<file path="config.mk">
export PLATFORM = asap7
export DESIGN_NAME = gpio_display
export DESIGN_NICKNAME = d
export VERILOG_FILES = /design/src/rtl/gpio_display_pkg.sv /design/src/rtl/gpio_display_hexto7seg.sv /design/src/rtl/gpio_display.sv
export SDC_FILE = /design/constraint.sdc
export NUM_CORES = 1
export LEC_CHECK = 0
export ABC_AREA = 1
export BUFFER_PORTS_ARGS = -buffer_cell BUFx3_ASAP7_75t_R
export CORE_ASPECT_RATIO = 2
export CORE_UTILIZATION = 35
export CORNER = BC
export DETAILED_ROUTE_END_ITERATION = 8
export SYNTH_ARGS = -nofsm -noshare
export SYNTH_HDL_FRONTEND = slang
export SYNTH_HIERARCHICAL = 1
export SYNTH_MINIMUM_KEEP_SIZE = 0
export SYNTH_SLANG_ARGS = --single-unit
</file>
<file path="constraint.sdc">
# times in ps, capacitances in fF
create_clock -name clk -period 350 [get_ports clk]
set_input_delay 0 -clock clk [delete_from_list [all_inputs] [get_ports clk]]
set_output_delay 0 -clock clk [all_outputs]
set_load 1 [all_outputs]
</file>
<file path="src/rtl/gpio_display_pkg.sv">
// Shared types and constants for the GPIO decimal display.
package gpio_display_pkg;

    localparam int NDIG = 8;   // digits shown on the HEX pins
    localparam int NBCD = 10;  // BCD digits needed for a full 32-bit value

    typedef enum logic [1:0] {
        IDLE  = 2'd0,
        SHIFT = 2'd1,
        DONE  = 2'd2
    } state_t;

    // Active-low segment patterns, bit order {g,f,e,d,c,b,a}.
    localparam logic [6:0] SEG_BLANK = 7'b1111111;
    localparam logic [6:0] SEG_DIGIT [10] = '{
        7'b1000000,  // 0
        7'b1111001,  // 1
        7'b0100100,  // 2
        7'b0110000,  // 3
        7'b0011001,  // 4
        7'b0010010,  // 5
        7'b0000010,  // 6
        7'b1111000,  // 7
        7'b0000000,  // 8
        7'b0010000   // 9
    };

endpackage

</file>
<file path="src/rtl/gpio_display_hexto7seg.sv">
// One BCD code to one active-low seven-segment pattern; codes 10-15 are blank.
module hexto7seg
    import gpio_display_pkg::*;
(
    input  logic [3:0] code,
    output logic [6:0] seg
);

    // Pure lookup; anything that is not a decimal digit lights nothing.
    always_comb begin
        seg = SEG_BLANK;
        case (code)
            4'd0: seg = SEG_DIGIT[0];
            4'd1: seg = SEG_DIGIT[1];
            4'd2: seg = SEG_DIGIT[2];
            4'd3: seg = SEG_DIGIT[3];
            4'd4: seg = SEG_DIGIT[4];
            4'd5: seg = SEG_DIGIT[5];
            4'd6: seg = SEG_DIGIT[6];
            4'd7: seg = SEG_DIGIT[7];
            4'd8: seg = SEG_DIGIT[8];
            4'd9: seg = SEG_DIGIT[9];
            default: seg = SEG_BLANK;
        endcase
    end

endmodule

</file>
<file path="src/rtl/gpio_display.sv">
// Watches the CPU gpio_out word, converts each new value to decimal with a
// sequential double-dabble engine, and drives eight active-low HEX digits.
module gpio_display
    import gpio_display_pkg::*;
#(
    parameter bit BLANK_LEADING = 1'b1
) (
    input  logic        clk,
    input  logic        rst,
    input  logic [31:0] value,
    output logic [6:0]  hex0,
    output logic [6:0]  hex1,
    output logic [6:0]  hex2,
    output logic [6:0]  hex3,
    output logic [6:0]  hex4,
    output logic [6:0]  hex5,
    output logic [6:0]  hex6,
    output logic [6:0]  hex7,
    output logic        ovf,
    output logic        busy
);

    state_t       state_q, state_d;
    logic [31:0]  captured_q, captured_d;
    logic [31:0]  bin_q, bin_d;
    logic [39:0]  bcd_q, bcd_d;
    logic [5:0]   cnt_q, cnt_d;
    logic [31:0]  digits_q, digits_d;
    logic         ovf_q, ovf_d;
    logic         busy_q, busy_d;

    logic [39:0]  bcd_adj;
    logic [71:0]  shifted;
    logic [3:0]   digit_code [NDIG];
    logic [6:0]   seg_raw    [NDIG];
    logic [6:0]   seg_out    [NDIG];

    // State and datapath registers; reset aborts any conversion in flight.
    always_ff @(posedge clk or posedge rst) begin
        if (rst) begin
            state_q    <= IDLE;
            captured_q <= '0;
            bin_q      <= '0;
            bcd_q      <= '0;
            cnt_q      <= '0;
            digits_q   <= '0;
            ovf_q      <= 1'b0;
            busy_q     <= 1'b0;
        end else begin
            state_q    <= state_d;
            captured_q <= captured_d;
            bin_q      <= bin_d;
            bcd_q      <= bcd_d;
            cnt_q      <= cnt_d;
            digits_q   <= digits_d;
            ovf_q      <= ovf_d;
            busy_q     <= busy_d;
        end
    end

    // Next-state: a new value starts 32 shifts, then one cycle to publish.
    always_comb begin
        state_d = state_q;
        case (state_q)
            IDLE:    if (value != captured_q) state_d = SHIFT;
            SHIFT:   if (cnt_q == 6'd31)      state_d = DONE;
            DONE:    state_d = IDLE;
            default: state_d = IDLE;
        endcase
    end

    // Double-dabble correction: any BCD nibble of 5 or more gets +3 before the shift.
    always_comb begin
        bcd_adj = '0;
        for (int i = 0; i < NBCD; i++) begin
            bcd_adj[i*4 +: 4] = (bcd_q[i*4 +: 4] >= 4'd5) ? bcd_q[i*4 +: 4] + 4'd3
                                                           : bcd_q[i*4 +: 4];
        end
        shifted = {bcd_adj, bin_q} << 1;
    end

    // Datapath updates per state; the display registers change only in DONE.
    always_comb begin
        captured_d = captured_q;
        bin_d      = bin_q;
        bcd_d      = bcd_q;
        cnt_d      = cnt_q;
        digits_d   = digits_q;
        ovf_d      = ovf_q;
        case (state_q)
            IDLE: begin
                if (value != captured_q) begin
                    captured_d = value;
                    bin_d      = value;
                    bcd_d      = '0;
                    cnt_d      = '0;
                end
            end
            SHIFT: begin
                bcd_d = shifted[71:32];
                bin_d = shifted[31:0];
                cnt_d = cnt_q + 6'd1;
            end
            DONE: begin
                digits_d = bcd_q[31:0];
                ovf_d    = |bcd_q[39:32];
            end
            default: ;
        endcase
        busy_d = (state_d != IDLE);
    end

    for (genvar k = 0; k < NDIG; k++) begin : g_dig
        assign digit_code[k] = digits_q[k*4 +: 4];
        hexto7seg u_seg (
            .code (digit_code[k]),
            .seg  (seg_raw[k])
        );
    end

    // Leading-zero blanking from the top digit down; hex0 always shows.
    always_comb begin
        logic upper_nz;
        upper_nz = 1'b0;
        for (int k = 0; k < NDIG; k++) seg_out[k] = seg_raw[k];
        for (int k = NDIG - 1; k >= 1; k--) begin
            upper_nz = upper_nz | (digit_code[k] != 4'd0);
            if (BLANK_LEADING && !ovf_q && !upper_nz) seg_out[k] = SEG_BLANK;
        end
    end

    assign hex0 = seg_out[0];
    assign hex1 = seg_out[1];
    assign hex2 = seg_out[2];
    assign hex3 = seg_out[3];
    assign hex4 = seg_out[4];
    assign hex5 = seg_out[5];
    assign hex6 = seg_out[6];
    assign hex7 = seg_out[7];
    assign ovf  = ovf_q;
    assign busy = busy_q;

endmodule

</file>
<file path="asap7_excerpts/config.mk">
# Excerpt of asap7/config.mk
# A value set with ?= is a default, which the design's own settings replace.
export DONT_USE_CELLS          = *x1p*_ASAP7* *xp*_ASAP7*
export DONT_USE_CELLS          += SDF* ICG*
export IO_PLACER_H             ?= M4
export IO_PLACER_V             ?= M5
export MIN_ROUTING_LAYER       ?= M2
export MIN_CLK_ROUTING_LAYER   ?= M4
export MAX_ROUTING_LAYER       ?= M7
</file>
<file path="asap7_excerpts/tech.lef">
# Excerpt of asap7/lef/asap7_tech_1x_201209.lef
LAYER M2
  TYPE ROUTING ;
  DIRECTION HORIZONTAL ;
  WIDTH 0.018 ;
  PITCH 0.045 0.036 ;
END M2
LAYER M3
  TYPE ROUTING ;
  DIRECTION VERTICAL ;
  PITCH 0.036 ;
  WIDTH 0.018 ;
END M3
LAYER M4
  TYPE ROUTING ;
  DIRECTION HORIZONTAL ;
  PITCH 0.048 ;
  WIDTH 0.024 ;
END M4
LAYER M5
  TYPE ROUTING ;
  DIRECTION VERTICAL ;
  PITCH 0.048 ;
  WIDTH 0.024 ;
END M5
LAYER M6
  TYPE ROUTING ;
  DIRECTION HORIZONTAL ;
  PITCH 0.064 ;
  WIDTH 0.032 ;
END M6
LAYER M7
  TYPE ROUTING ;
  DIRECTION VERTICAL ;
  PITCH 0.064 ;
  WIDTH 0.032 ;
  TYPE ROUTING ;
  DIRECTION VERTICAL ;
END M7
# Excerpt of asap7/lef/asap7sc7p5t_28_R_1x_220121a.lef
SITE asap7sc7p5t
  CLASS CORE ;
  SIZE 0.054 BY 0.270 ;
END asap7sc7p5t
</file>
<file path="asap7_excerpts/setRC.tcl">
# Excerpt of asap7/setRC.tcl
# Resistance in kohm and capacitance in fF, per um of wire. Final timing uses extracted values instead.
set_layer_rc -layer M2 -resistance 4.62311E-02 -capacitance 1.84542E-01
set_layer_rc -layer M3 -resistance 3.63251E-02 -capacitance 1.53955E-01
set_layer_rc -layer M4 -resistance 2.03083E-02 -capacitance 1.89434E-01
set_layer_rc -layer M5 -resistance 1.93005E-02 -capacitance 1.71593E-01
set_layer_rc -layer M6 -resistance 1.18619E-02 -capacitance 1.76146E-01
set_layer_rc -layer M7 -resistance 1.25311E-02 -capacitance 1.47030E-01
set_wire_rc -signal -resistance 3.23151E-02 -capacitance 1.73323E-01
set_wire_rc -clock -resistance 5.13971E-02 -capacitance 1.44549E-01
</file>
<file path="asap7_excerpts/cells.lib">
/* An excerpt, not the whole library; the values are those that the flow read. Cells: for some kinds
   of gate, the type with the most total area after synthesis (run 1). It also covers part of the
   worst setup path after synthesis (run 1). Delay tables are given for some arcs of that path. The
   other tables are samples, cut to their first index points. Units and nominal conditions, the same
   in each file, are given once. Everything else is left out. */
/* asap7/lib/NLDM/asap7sc7p5t_AO_RVT_FF_nldm_211120.lib.gz */
library (asap7sc7p5t_AO_RVT_FF_nldm_211120) {
  delay_model : table_lookup;
  capacitive_load_unit (1,ff);
  leakage_power_unit : "1pW";
  time_unit : "1ps";
  voltage_unit : "1V";
  nom_temperature : 0;
  nom_voltage : 0.77;
  operating_conditions (PVT_0P77V_0C) {
    process : 1;
    temperature : 0;
    voltage : 0.77;
  }
  cell (AO21x1_ASAP7_75t_R) {
    area : 0.08748;
    leakage_power () {
      value : 82.0151;
    }
    pin (Y) {
      direction : output;
      function : "(A1 * A2) + (B)";
    }
    pin (A1) {
      direction : input;
      capacitance : 0.620008;
    }
    pin (A2) {
      direction : input;
      capacitance : 0.634173;
    }
    pin (B) {
      direction : input;
      capacitance : 0.634463;
    }
  }
}
/* asap7/lib/NLDM/asap7sc7p5t_INVBUF_RVT_FF_nldm_220122.lib.gz */
library (asap7sc7p5t_INVBUF_RVT_FF_nldm_211120) {
  lu_table_template (delay_template_7x7_x1) {
    variable_1 : input_net_transition;
    variable_2 : total_output_net_capacitance;
  }
  cell (BUFx3_ASAP7_75t_R) {
    area : 0.08748;
    pin (Y) {
      direction : output;
      function : "A";
      timing () {
        related_pin : "A";
        timing_sense : positive_unate;
        timing_type : combinational;
        cell_fall (delay_template_7x7_x1) {
          index_1 ("5, 10, 20, 40, 80, 160, 320");
          index_2 ("1.44, 2.88, 5.76, 11.52, 23.04, 46.08, 92.16");
          values ( \
            "12.1753, 13.7857, 16.5021, 21.2998, 30.376, 48.2728, 83.9723", \
            "13.7892, 15.4008, 18.1104, 22.91, 31.9999, 49.9048, 85.5989", \
            "16.8735, 18.4813, 21.196, 26.0084, 35.091, 52.977, 88.6855", \
            "21.4569, 23.1935, 26.0286, 30.9357, 40.0614, 57.9568, 93.6266", \
            "27.9178, 29.7985, 32.795, 37.8172, 47.0131, 64.9496, 100.498", \
            "36.7644, 38.8452, 42.1467, 47.4446, 56.6964, 74.5096, 110.114", \
            "49.6091, 51.953, 55.6697, 61.3955, 71.0156, 88.8578, 124.479" \
          );
        }
      }
    }
    pin (A) {
      direction : input;
      capacitance : 0.693513;
    }
  }
}
/* asap7/lib/NLDM/asap7sc7p5t_OA_RVT_FF_nldm_211120.lib.gz */
library (asap7sc7p5t_OA_RVT_FF_nldm_211120) {
  cell (OAI21x1_ASAP7_75t_R) {
    area : 0.11664;
    leakage_power () {
      value : 91.5746;
    }
    pin (Y) {
      direction : output;
      function : "(!A1 * !A2) + (!B)";
    }
    pin (A1) {
      direction : input;
      capacitance : 1.23921;
    }
    pin (A2) {
      direction : input;
      capacitance : 1.07892;
    }
    pin (B) {
      direction : input;
      capacitance : 1.37889;
    }
  }
}
/* asap7/lib/NLDM/asap7sc7p5t_SIMPLE_RVT_FF_nldm_211120.lib.gz */
library (asap7sc7p5t_SIMPLE_RVT_FF_nldm_250407) {
  lu_table_template (delay_template_7x7) {
    variable_1 : input_net_transition;
    variable_2 : total_output_net_capacitance;
  }
  cell (NAND2x1_ASAP7_75t_R) {
    area : 0.08748;
    cell_leakage_power : 73.0228;
    leakage_power () {
      value : 73.0228;
    }
    pin (Y) {
      direction : output;
      function : "(!A) + (!B)";
    }
    pin (A) {
      direction : input;
      capacitance : 1.07898;
    }
    pin (B) {
      direction : input;
      capacitance : 1.08055;
    }
  }
  cell (NOR2x1_ASAP7_75t_R) {
    area : 0.08748;
    pin (Y) {
      direction : output;
      function : "(!A * !B)";
      timing () {
        related_pin : "B";
        timing_sense : negative_unate;
        timing_type : combinational;
        cell_rise (delay_template_7x7) {
          index_1 ("5, 10, 20, 40, 80, 160, 320");
          index_2 ("0.72, 1.44, 2.88, 5.76, 11.52, 23.04, 46.08");
          values ( \
            "5.97304, 7.93538, 11.7201, 19.1487, 33.8854, 63.3077, 122.093", \
            "7.35075, 9.4301, 13.2457, 20.7021, 35.4657, 64.9064, 123.721", \
            "9.11875, 11.9025, 16.3684, 23.8618, 38.6546, 68.128, 126.977", \
            "11.4874, 15.1058, 20.9371, 30.0901, 45.1159, 74.5354, 133.43", \
            "14.5919, 19.3293, 27.0275, 39.0425, 57.5385, 87.6138, 146.398", \
            "18.7822, 24.9336, 34.8863, 50.7146, 75.1764, 112.421, 172.605", \
            "24.3169, 32.3296, 45.2711, 65.9873, 98.0907, 147.468, 222.148" \
          );
        }
      }
    }
    pin (A) {
      direction : input;
      capacitance : 1.08944;
    }
    pin (B) {
      direction : input;
      capacitance : 1.10419;
    }
  }
  cell (XOR2x2_ASAP7_75t_R) {
    area : 0.16038;
    pin (Y) {
      direction : output;
      function : "(A * !B) + (!A * B)";
      timing () {
        related_pin : "B";
        timing_sense : non_unate;
        timing_type : combinational;
        cell_rise (delay_template_7x7) {
          index_1 ("5, 10, 20, 40, 80, 160, 320");
          index_2 ("1.44, 2.88, 5.76, 11.52, 23.04, 46.08, 92.16");
          values ( \
            "23.7563, 26.3745, 30.8549, 38.8895, 54.2573, 84.6917, 145.422", \
            "25.3921, 28.0178, 32.4869, 40.5247, 55.8974, 86.3347, 147.082", \
            "28.3523, 30.9757, 35.4471, 43.4804, 58.8523, 89.293, 150.045", \
            "32.7811, 35.3928, 39.8584, 47.8967, 63.2699, 93.7107, 154.458", \
            "39.2371, 41.8523, 46.3264, 54.3679, 69.7531, 100.177, 160.907", \
            "48.7828, 51.403, 55.8866, 63.9474, 79.327, 109.777, 170.522", \
            "63.5591, 66.2051, 70.6985, 78.7952, 94.2042, 124.651, 185.44" \
          );
        }
      }
    }
    pin (A) {
      direction : input;
      capacitance : 0.995826;
    }
    pin (B) {
      direction : input;
      capacitance : 1.08174;
    }
  }
}
/* asap7/lib/NLDM/asap7sc7p5t_SEQ_RVT_FF_nldm_220123.lib */
library (asap7sc7p5t_SEQ_RVT_FF_nldm_220123) {
  power_lut_template (passive_power_template_7x1) {
    variable_1 : input_transition_time;
  }
  cell (DFFASRHQNx1_ASAP7_75t_R) {
    area : 0.37908;
    leakage_power () {
      value : 190.671;
    }
    pin (QN) {
      direction : output;
      function : "IQN";
    }
    pin (CLK) {
      direction : input;
      capacitance : 0.503152;
      internal_power () {
        when : "(!D * !RESETN * !SETN * !QN)";
        rise_power (passive_power_template_7x1) {
          index_1 ("5, 10, 20");
          values ( \
            "0.3345, 0.32966, 0.324972" \
          );
        }
      }
    }
    pin (D) {
      direction : input;
      capacitance : 0.623429;
    }
    pin (RESETN) {
      direction : input;
      capacitance : 0.802909;
    }
    pin (SETN) {
      direction : input;
      capacitance : 1.16446;
    }
    ff (IQN,IQNN) {
      clear : "!SETN";
      clocked_on : "CLK";
      next_state : "!D";
      preset : "!RESETN";
    }
  }
}
</file>
== Yosys cells after proc, flatten, opt, wreduce, memory -nomap -nowiden ==
Memory sizes are Yosys's and may differ from the RTL's.
Cells that the tools add are included.
Word-level totals
  memories kept: 8
  bits in read-only memories: 896
  output and inout port bits: 58
  logic and storage cells: 102
  register bits: 146
Memory list
  (name not given): words 16, width 7, read ports 1, clocked after memory_dff 0, write ports 0, RTL line gpio_display_hexto7seg.sv:12  | case (code)
  (name not given): words 16, width 7, read ports 1, clocked after memory_dff 0, write ports 0, RTL line gpio_display_hexto7seg.sv:12
  (name not given): words 16, width 7, read ports 1, clocked after memory_dff 0, write ports 0, RTL line gpio_display_hexto7seg.sv:12
  (name not given): words 16, width 7, read ports 1, clocked after memory_dff 0, write ports 0, RTL line gpio_display_hexto7seg.sv:12
  (name not given): words 16, width 7, read ports 1, clocked after memory_dff 0, write ports 0, RTL line gpio_display_hexto7seg.sv:12
  (name not given): words 16, width 7, read ports 1, clocked after memory_dff 0, write ports 0, RTL line gpio_display_hexto7seg.sv:12
  +2 memories
Operators by class
  add/sub/neg operators: 11
  reduce and logical (&&, ||, !) cells: 28
  eq/ne operators: 5
  multiplexer cells: 26
  magnitude comparators: 10
  bitwise operators: 6
Operator list (count)
  $pmux W40 S2: 1
  $pmux W32 S2: 1
  $mux W7: 7
  $ge A4 B3 Y1 const B: 10
  $mux W40: 1
  $add A4 B2 Y4 const B: 9
  $mux W4: 9
  $mux W32: 1
  $ne A32 B32 Y1: 1
  $reduce_bool A4 Y1: 7
  $pmux W6 S2: 1
  $logic_not A1 Y1: 8
  $reduce_or A8 Y1: 1
  $logic_and A1 B1 Y1: 7
  $add A6 B1 Y6 const B: 1
  $eq A6 B5 Y1 const B: 1
  $mux W6: 1
  $or A1 B1 Y1: 6
  $mux W2: 2
  $pmux W2 S2: 1
  $reduce_and A2 Y1: 2
  $reduce_bool A2 Y1: 2
  $add A3 B2 Y3 const B: 1
  $mux W3: 1
  4 further kinds: 4

== Depth between registers and ports, before layout ==
Gate-level depths: netlist (run 1).
  depth after elaboration: 10
  depth in mapped cells: 11

== Hierarchy ==
Netlist (run 1), hierarchy kept.
By module, submodules not included
  gpio_display: seq. area each 55.346 um^2, area an instance 135.127 um^2, cells an instance 1028, times used 1
  hexto7seg (g_dig[0].u_seg ...): seq. area each 0.000 um^2, area an instance 2.566 um^2, cells an instance 25, times used 6
  hexto7seg (g_dig[2].u_seg): seq. area each 0.000 um^2, area an instance 2.829 um^2, cells an instance 26, times used 1
  hexto7seg (g_dig[1].u_seg): seq. area each 0.000 um^2, area an instance 2.304 um^2, cells an instance 22, times used 1

== Least setup slack after synthesis (run 1) ==
No wires, ideal clock.
  path type: reg-to-reg
  start point: register captured_q[14]
  end point: register bcd_q[12]
  path buffers: 2
  data arrival time: 198.5 ps
  required time: 334.6 ps
  period minus slack after synthesis: 213.9 ps
  stages on the path, launching flop included: 11
  slack: 136.1 ps
  cells stage by stage: DFFASRHQNx1 XOR2x2 AND2x2 NAND2x1 NOR2x1 NAND2x1 OAI21x1 NAND2x1 BUFx3 BUFx3 OAI21x1
Between the ends
  word-level cells in the longest chain between the ends: 3
Ends and longest elaborated chain
  start, declared: RTL line gpio_display.sv:24  | logic [31:0] captured_q, captured_d;
  start signal, assigned: RTL line gpio_display.sv:51  | captured_q <= captured_d;
  $ne A32 B32 Y1: RTL line gpio_display.sv:92  | if (value != captured_q) begin
  $ne A2 B2 Y1 (no line)
  $reduce_and A2 Y1 (no line)
  end signal, assigned: RTL line gpio_display.sv:44  | bcd_q <= '0;
  end signal, assigned: RTL line gpio_display.sv:53  | bcd_q <= bcd_d;
  end, declared: RTL line gpio_display.sv:26  | logic [39:0] bcd_q, bcd_d;
No other way between the ends.
A chain may end at the register's enable or synchronous reset.

== Worst setup path after layout (run 1) ==
  start point: register digits_q[29]
  end point: output hex2[6]
Between the ends
  word-level cells in the longest chain between the ends: 9
Ends and longest elaborated chain
  start, declared: RTL line gpio_display.sv:28  | logic [31:0] digits_q, digits_d;
  start signal, assigned: RTL line gpio_display.sv:55  | digits_q <= digits_d;
  $reduce_bool A4 Y1: RTL line gpio_display.sv:127  | upper_nz = upper_nz | (digit_code[k] != 4'd0);
  $or A1 B1 Y1 (5 in series): RTL line gpio_display.sv:127
  $logic_not A1 Y1: RTL line gpio_display.sv:128  | if (BLANK_LEADING && !ovf_q && !upper_nz) seg_out[k] = SEG_BLANK;
  $logic_and A1 B1 Y1: RTL line gpio_display.sv:128
  $mux W7: RTL line gpio_display.sv:128
  end, declared: RTL line gpio_display.sv:13  | output logic [6:0] hex2,
No other way between the ends.

== Use of the excerpt's cells after synthesis (run 1) ==
Instances and area
  DFFASRHQNx1: count 146, area 55.346 um^2
  OAI21x1: count 163, area 19.012 um^2
  NAND2x1: count 178, area 15.571 um^2
  AO21x1: count 162, area 14.172 um^2
  NOR2x1: count 103, area 9.010 um^2
  XOR2x2: count 35, area 5.613 um^2
  BUFx3: count 6, area 0.525 um^2
  other types (26): count 433, area 36.406 um^2
  all cells: count 1226, area 155.656 um^2

== Slew, load and delay along the worst setup path after synthesis (run 1) ==
No wires, ideal clock.
Launch
  path type: reg-to-reg
  launch clock arrival: 0.0 ps
Arcs
  DFFASRHQNx1: timing arc CLK->QN, transitions rise->fall, input slew 0.0 ps, fanout 2, load 2.30 fF, cell delay 42.7 ps, arrival at the output 42.7 ps
  XOR2x2: timing arc B->Y, transitions fall->rise, input slew 23.7 ps, fanout 2, load 1.66 fF, cell delay 29.6 ps, arrival at the output 72.2 ps
  AND2x2: timing arc B->Y, transitions rise->rise, input slew 9.8 ps, fanout 1, load 1.08 fF, cell delay 15.3 ps, arrival at the output 87.6 ps
  NAND2x1: timing arc B->Y, transitions rise->fall, input slew 7.4 ps, fanout 1, load 1.10 fF, cell delay 6.5 ps, arrival at the output 94.1 ps
  NOR2x1: timing arc B->Y, transitions fall->rise, input slew 8.3 ps, fanout 1, load 1.08 fF, cell delay 7.9 ps, arrival at the output 102.0 ps
  NAND2x1: timing arc B->Y, transitions rise->fall, input slew 10.4 ps, fanout 1, load 1.08 fF, cell delay 7.2 ps, arrival at the output 109.2 ps
  OAI21x1: timing arc A2->Y, transitions fall->rise, input slew 8.9 ps, fanout 5, load 4.23 fF, cell delay 17.6 ps, arrival at the output 126.8 ps
  NAND2x1: timing arc B->Y, transitions rise->fall, input slew 30.0 ps, fanout 3, load 1.85 fF, cell delay 12.4 ps, arrival at the output 139.2 ps
  BUFx3: timing arc A->Y, transitions fall->fall, input slew 16.3 ps, fanout 10, load 10.02 fF, cell delay 23.6 ps, arrival at the output 162.8 ps
  BUFx3: timing arc A->Y, transitions fall->fall, input slew 19.7 ps, fanout 10, load 10.79 fF, cell delay 25.3 ps, arrival at the output 188.1 ps
  OAI21x1: timing arc A2->Y, transitions fall->rise, input slew 20.9 ps, fanout 1, load 0.62 fF, cell delay 10.5 ps, arrival at the output 198.5 ps
At the end point
  data arrival time: 198.5 ps
  required time: 334.6 ps
  slack: 136.1 ps

==> results.cfg, run 1 <==
[run_status]
status = completed

[sta]
max_freq_ghz = 3.290
hold_violations = 0
setup_viol = 0
fin_crit_ps = 303.9
worst_slew_pin_slew_ps = 166.2
period_share_pct = 86.84
skew_ps = 7.001
grt_setup_unrepaired = false
slew-limit-headroom_pct = 48.06
finalSetupTns_ps = 0
final_max_slew_viol_count = 0

[synthesis]
synthFlopType = DFFASRHQNx1
syn_area_per_cell_um2 = 0.1270
ys_seq_elements = 146
yosys_warnings = 40
async_reset_ff_share_pct = 100.0
syn_inst = 1226
syn-cell-area_um2 = 155.7
ys_seq_area_share_pct = 35.56
yosysUniqueCellTypes = 33

[worst_setup_path]
slowest_stage = OR5x1
cpPeakStageDelay_ps = 62
path_buf_inv = 2
worstSetupPathType = register to output pin
cp.arrival_ps = 304
critPathMaxFanout = 14
cp-start-kind = register
worst_ep_required_time_ps = 350
end_kind = output pin
cp_top_family = simple AND/OR/NAND/NOR gates
cp_cell_sequence = INVx1, OR5x1, NOR2x1, NAND3x1, NAND2x1, BUFx3

[route]
vias = 10781
m3WireLength_mm = 1.347
wl_m4_um = 172
drc_errors = 0
ant_nets = 0
vias_per_cell = 5.888
drt_iter0_markers = 176
wl_per_cell_um = 1.500
first_pass_iters = 3
drt-m2-wl_mm = 1.180
totalWireLength_mm = 2.747

[global_route]
grt_max_degree = 71
grt_pass1_vias = 10378
grtUsageTotal_pct = 6.505
grt_pass1_wl_mm = 4.692
grt_overflow = 0

[finish]
diodes = 0
areaGrowthSynthToFinish_pct = 23.45
stdcell_area_um2 = 192.2
drive_gt1_share_pct = 27.62
nNetsFinal = 1632
fin_cells = 1831
n_fill_cell = 2302

[clocking]
path_clk_slew_ps = 10
cts_buffer_depth = 2
cts_buffers = 17
cts_tree = done
h-tree-depth = 4
cts_root_buf = BUFx8
ctsResizeCount = 0
clock_sink_count = 146
clock_latency_ps = 61

[place]
dpl-instance-area_um2 = 173.0
hpwl_mm = 1.791
io_buffers = 91
post-place-cells = 1636
gp_congestion = 0.5252

[die]
ios = 92
die_height_um = 31.82
fp-row-count = 110
die_area_um2 = 538.1
fp.dieW_um = 16.91
core_area_um2 = 441.0
start_util_pct = 35.29

[pwr]
ir_drop_uv = 4949
leakage_uw = 0.1161
total_power_uw = 2895
pwr_density_cell_nw_per_um2 = 15060

[flow_run]
cap_violations = 0

[min_path]
hold_path_class = primary input to async pin
## routing by layer
layer	track usage [%]	part of all wire, %
M2	15.51	43
M3	13.01	49
M4	1.864	6.3
M5	1.396	1.7
M6	0	0
M7	0	0
## cell usage in the layout, fill, tap and decap left out, drive strengths merged
cell type	instances
AND2	21
AND3	36
AND4	2
AND5	1
AO21	166
AOI21	9
AOI211	1
AOI22	1
BUF	293
DFFASRHQN	146
INV	206
NAND2	193
NAND3	32
NOR2	105
OA21	2
OAI21	163
OR2	7
OR4	5
OR5	2
TIEHI	146
XNOR2	38
XOR2	36
## per-stage QoR
step                      util [%]  hold slack (ps)  worst slack [ps]
after floorplan                  -            2.490             76.88
after global placement       39.22            17.49             109.1
after detailed placement     39.22            17.67             106.3
after CTS                    43.57           0.1803             40.34
after global routing         43.57            2.340             27.95
final                        43.57            1.032             46.06
## area by class of cell
type / count / area, um2 / area share [%]
sequential: 146 / 55.35 / 28.80
timing repair buffer: 268 / 21.42 / 11.15
tap: 220 / 6.415 / 3.338
clock buffer: 25 / 6.780 / 3.528
clock inverter: 7 / 0.5103 / 0.2656
tie: 146 / 6.386 / 3.323
inverter: 199 / 9.200 / 4.788
multi-input combinational: 820 / 86.11 / 44.81
## cell families after synthesis
kind of cell | share of synthesized area [%]
buf+inv | 9.208
compound gates | 22.59
flops | 35.56
xor+xnor | 7.653
simple gates | 24.96
other cells | 0.02810
## power by group
group | internal (uW) | switching [uW] | total, uW
Combinational | 621 | 602 | 1220
Clock | 557 | 286 | 843
Sequential | 696 | 132 | 828
Total | 1870 | 1020 | 2890
## synthesized netlist by cell type, types with 2 or more instances
library cell | number | share of area (%)
AND2x2 | 21 | 1.2
OA21x2 | 2 | 0.13
AND4x1 | 2 | 0.13
NAND2x1 | 178 | 10
NAND3x1 | 32 | 3.3
NOR2x2 | 2 | 0.19
XNOR2x2 | 36 | 3.7
XNOR2x1 | 2 | 0.22
XOR2x2 | 35 | 3.6
AO21x1 | 162 | 9.1
BUFx6f | 9 | 0.84
AND3x1 | 36 | 2.0
AOI21x1 | 9 | 0.67
AO21x2 | 4 | 0.26
BUFx3 | 6 | 0.34
OAI21x1 | 163 | 12
OR2x2 | 7 | 0.39
NAND2x2 | 15 | 1.4
INVx2 | 12 | 0.45
DFFASRHQNx1 | 146 | 36
INVx1 | 180 | 5.1
OR4x1 | 5 | 0.33
INVx4 | 6 | 0.34
NOR2x1 | 103 | 5.8
OR5x1 | 2 | 0.15
BUFx2 | 44 | 2.1
## flip-flops by register name, summed over array words and instances (netlist names)
| signal | flops |
|---|---|
| bcd_q | 40 |
| bin_q | 32 |
| busy | 1 |
| captured_q | 32 |
| cnt_q | 6 |
| digits_q | 32 |
| ovf | 1 |
| state_q | 2 |
## what timing repair did
item,4_1_cts,5_1_grt
endpoints found under the setup margin,0,0
endpoints found under the hold margin,132,0
setup buffers,0,0
hold buffers,163,0
## final timing paths
check | from | to | slack (ps) | cells past startpoint
max | digits_q[29] | hex2[6] | 46 | 6
min | rst | digits_q[28] | 1 | 4
min reg2reg | ovf | ovf | 40 | 1
min in group clk | value[15] | bin_q[15] | 3 | 7
max in group asynchronous | rst | captured_q[6] | 249 | 5
max reg2reg | captured_q[0] | captured_q[28] | 80 | 11
## worst register-to-register path: stages, from the launching register on
cell	delay, ps
DFFASRHQNx1	50
XOR2x2	25
NAND2x1	10
NOR2x1	11
NAND2x1	15
NOR2x1	11
AOI21x1	13
BUFx3	53
NAND2x1	26
BUFx2	18
OAI21x1	5
BUFx2	17
Power figures use the tool's default switching activity.
==> inputs of run 2 (changes only) <==
Settings changed: CORE_ASPECT_RATIO 2 to 1.5.
==> results.cfg, run 2 (synthesis gave the netlist of run 1 again) <==
[global_route]
grt_use_m3_pct = 15.06
grt_pass1_vias = 10526
grtUsageTotal_pct = 6.607
global_route.usage.m4_pct = 1.491
busiest_layer = M3
grt_overflow = 0
grt_pass1_wl_mm = 4.701
grt_util_m2_pct = 13.58
grt_max_degree = 54

[sta]
worst_slack_ps = 26.47
grt_setup_unrepaired = false
slew-limit-headroom_pct = 58.44
finalSetupTns_ps = 0
hold_violations = 0
skew_ps = 5.698
worst_slew_pin_slew_ps = 133.0
period_share_pct = 92.44
fin_crit_ps = 323.5
setup_viol = 0
fin_hold_ws_ps = 5.003
max_freq_ghz = 3.091
final_max_slew_viol_count = 0

[place]
gp_congestion = 0.5333
io_buffers = 91
hpwl_mm = 1.877
dp_worst_setup_slack_ps = 83.44

[clocking]
cts_buffers = 17
h-tree-depth = 4
cts_tree = done
path_clk_slew_ps = 11
holdBufCountCts = 167
ctsResizeCount = 0
postCtsSetupBuffers = 0
cts_root_buf = BUFx8
clock_latency_ps = 61
clock_sink_count = 146
cts_buffer_depth = 2

[worst_setup_path]
worstSetupPathType = register to output pin
end_kind = output pin
reg2regPathDepth = 12
cp.arrival_ps = 324
critPathMaxFanout = 14
worst_ep_required_time_ps = 350
cp-start-kind = register

[route]
m3WireLength_mm = 1.520
totalWireLength_mm = 2.762
wl_per_cell_um = 1.531
wl_m4_um = 166
vias = 10792
vias_per_cell = 5.982
drt_iter0_markers = 181
first_pass_iters = 4
drt-m2-wl_mm = 1.020
ant_nets = 0
drc_errors = 0

[finish]
drive_gt1_share_pct = 27.76
final_common_cell = INVx1
nNetsFinal = 1636
top_register = bcd_q
diodes = 0
final_core_util_pct = 43.45
areaGrowthSynthToFinish_pct = 22.94
layout_common_cells = INVx1, NAND2x1, BUFx2
n_fill_cell = 2251
largest_reg_flops = 40

[die]
die_area_um2 = 534.8
start_util_pct = 35.34
ios = 92
fp.dieW_um = 19.22
die_height_um = 27.83
fp-row-count = 95
core_area_um2 = 440.5

[flow_run]
cap_violations = 0

[pwr]
total_power_uw = 2873
pwr_density_cell_nw_per_um2 = 15010
ir_drop_uv = 4647
leakage_uw = 0.1160

[run_status]
status = completed

[min_path]
hold_path_class = primary input to register
whs_path_depth = 7
==> run 2: changes by cell type in the layout (fill, tap and decap cells not counted) <==
| cell | previous run | this run |
|---|---|---|
| BUFx6f | 6 | 7 |
| BUFx8 | 5 | 4 |
| BUFx2 | 164 | 169 |
| BUFx3 | 99 | 98 |
| BUFx12 | 3 | 2 |
| INVx3 | 9 | 7 |
| INVx5 | 0 | 2 |
==> run 2: power by group <==
| group | switching [uW] | total (uW) | internal (uW) | leakage (uW) |
|---|---|---|---|---|
| clock network | 289 | 818 | 529 | 0.00678 |
| registers | 132 | 828 | 696 | 0.0163 |
| logic | 605 | 1230 | 622 | 0.0929 |
| total | 1030 | 2870 | 1850 | 0.116 |
==> run 2: area by class of cell <==
type | instances | area (um2) | share of cell area, %
clock buffer | 24 | 6.444 | 3.368
sequential | 146 | 55.35 | 28.92
timing repair buffer | 272 | 21.77 | 11.38
multi-input combinational | 820 | 86.11 | 45.00
clock inverter | 7 | 0.5686 | 0.2971
tie | 146 | 6.386 | 3.337
tap | 190 | 5.540 | 2.895
inverter | 199 | 9.200 | 4.808
==> run 2: per-stage QoR <==
stage,cells,area (um2)
2_1_floorplan,1371,162.0
3_3_place_gp,1606,172.2
3_5_place_dp,1606,172.2
4_1_cts,1804,191.4
5_1_grt,1804,191.4
6_report,1804,191.4
==> run 2: final timing paths <==
path	from	to	slack, ps
hold / removal	value[9]	bin_q[9]	5
min in group asynchronous	rst	digits_q[22]	14
setup reg to reg	captured_q[8]	captured_q[2]	83
max in group asynchronous	rst	bin_q[15]	249
setup / recovery	digits_q[29]	hex2[3]	26
hold reg to reg	bin_q[0]	bin_q[0]	39
==> run 2: worst max-delay path, stage by stage (launching register included) <==
cell and delay [ps]:
DFFASRHQNx1 44, INVx1 23, OR5x1 61, NOR2x1 41
NAND3x1 52, NAND2x1 20, BUFx3 16
==> run 2: metal layers <==
metal / vias up / share of wire [%]
M7: - / 0
M6: 0 / 0
M5: 0 / 2.0
M4: 43 / 6.0
M3: 344 / 55
M2: 5941 / 37
M1: 4464 / -
==> inputs of run 3 (changes only) <==
Settings changed: CELL_PAD_IN_SITES_DETAIL_PLACEMENT from default to 1, CELL_PAD_IN_SITES_GLOBAL_PLACEMENT from default to 2, PLACE_DENSITY from default to 0.82.
==> results.cfg, run 3 (synthesis gave the netlist of run 1 again) <==
[sta]
final_max_slew_viol_count = 0
finalSetupTns_ps = 0
slew-limit-headroom_pct = 36.36
skew_ps = 6.310
max_freq_ghz = 3.215
worst_slew_pin_slew_ps = 203.7
fin_crit_ps = 311.0
grt_setup_unrepaired = false
hold_violations = 14
setup_viol = 0
fin_hold_ws_ps = -4.330
period_share_pct = 88.86

[route]
vias_per_cell = 6.065
ant_nets = 0
first_pass_iters = 4
drc_errors = 0
totalWireLength_mm = 3.149
wl_per_cell_um = 1.746
vias = 10942
drt_iter0_markers = 165

[worst_setup_path]
cpPeakStageDelay_ps = 64
regToRegSetupSlack_ps = 82
cp-start-kind = register
crit_top_cell = BUFx3
cp_top_family = simple AND/OR/NAND/NOR gates
worstSetupPathType = register to output pin
cp.arrival_ps = 311
critPathMaxFanout = 23
cp_cell_sequence = INVx1, OR5x1, NOR2x2, NAND3x1, BUFx3, OAI21x1, BUFx3
end_kind = output pin
path_buf_inv = 3
slowest_stage = OR5x1
worst_ep_required_time_ps = 350

[global_route]
grt_max_degree = 70
grt_pass1_vias = 11274
grtUsageTotal_pct = 7.529
grt_overflow = 0
grt_pass1_wl_mm = 5.338

[finish]
ff_latch_area_um2 = 55.35
diodes = 0
drive_gt1_share_pct = 27.82
final_common_cell = INVx1
top_register = bcd_q
multiInputGateArea_um2 = 86.17
areaGrowthSynthToFinish_pct = 23.09
final_core_util_pct = 43.50
n_fill_cell = 2937
nNetsFinal = 1635
layout_common_cells = INVx1, NAND2x1, BUFx2
largest_reg_flops = 40

[clocking]
postCtsSetupBuffers = 0
path_clk_slew_ps = 10
clock_sink_count = 146
cts_buffers = 17
h-tree-depth = 4
cts_tree = done
cts_buffer_depth = 2
clock_latency_ps = 61
cts_root_buf = BUFx8

[place]
gp_congestion = 0.5369
io_buffers = 91
hpwl_mm = 2.037

[die]
fp.dieW_um = 19.22
start_util_pct = 35.34
ios = 92
die_area_um2 = 534.8
die_height_um = 27.83
core_area_um2 = 440.5
fp-row-count = 95

[run_status]
violations = hold timing
status = finished, violations left

[pwr]
p_seq_share_pct = 28.5
ir_drop_uv = 4862
leakage_uw = 0.1165
p_comb_share_pct = 42.6
p_sw_share_pct = 36.23
pwr_density_cell_nw_per_um2 = 15180
p_clk_share_pct = 28.9
p_switching_uw = 1054
intPower_uw = 1855

[flow_run]
cap_violations = 0

[min_path]
hold_path_class = primary input to async pin
## run 3: cell count changes in the layout (fill, tap and decap cells not counted)
cell | previous run | this run
NOR2x1 | 101 | 100
BUFx3 | 98 | 100
BUFx2 | 169 | 165
NOR2x2 | 4 | 5
INVx3 | 7 | 5
BUFx12 | 2 | 3
BUFx8 | 4 | 3
INVx5 | 2 | 4
INVx4 | 6 | 8
## run 3: final cells by class
class / instances / area share, %
clock buffers: 23 / 3.356
clock inverters: 9 / 0.4185
inverters: 199 / 4.802
multi-input cells: 820 / 44.97
flip-flops and latches: 146 / 28.89
well taps: 190 / 2.892
tie cells: 146 / 3.333
repair buffers: 271 / 11.34
## run 3: metal layers
metal,global-route usage [%],wire length (um),up-vias
M1,-,-,4463
M2,14.93,1147,6112
M3,17.91,1783,317
M4,1.542,161,50
M5,1.720,56,0
M6,0,0,0
M7,0,0,-
## run 3: worst paths after layout
check | endpoint | startpoint | cells past startpoint
worst min register to register | bcd_q[35] | bcd_q[35] | 1
worst min-delay path | bin_q[5] | rst | 4
min in group clk | bin_q[4] | value[4] | 7
worst max-delay path | hex1[3] | digits_q[29] | 7
max in group asynchronous | bcd_q[15] | rst | 5
worst max register to register | captured_q[11] | captured_q[6] | 11
## run 3: metrics by stage
step | total power, uW | setup WS, ps | cells | area [um2]
6_report | 2909 | 38.97 | 1804 | 191.6
5_1_grt | 3021 | 23.24 | 1804 | 191.6
4_1_cts | 2926 | 9.353 | 1804 | 191.5
3_5_place_dp | 2022 | 74.15 | 1608 | 172.4
3_3_place_gp | 2008 | 80.03 | 1608 | 172.4
2_1_floorplan | 1830 | 76.88 | 1371 | 162.0
## run 3: power groups by stage
stage	sequential [uW]	clock, uW	combinational (uW)
after floorplan	832	0	998
after global placement	838	0	1170
after detailed placement	842	0	1180
after CTS	832	852	1240
after global routing	842	870	1310
final	830	840	1240
## run 3: worst min-delay path, cell delays in order
cell and delay (ps):
BUFx2 10, BUFx3 11, BUFx2 13, INVx3 41
## run 3: timing repair
| action | CTS | global route |
|---|---|---|
| hold endpoints to repair | 131 | 0 |
| hold buffers | 164 | 0 |
| gates resized for setup | 0 | 1 |
| setup endpoints to repair | 0 | 7 |
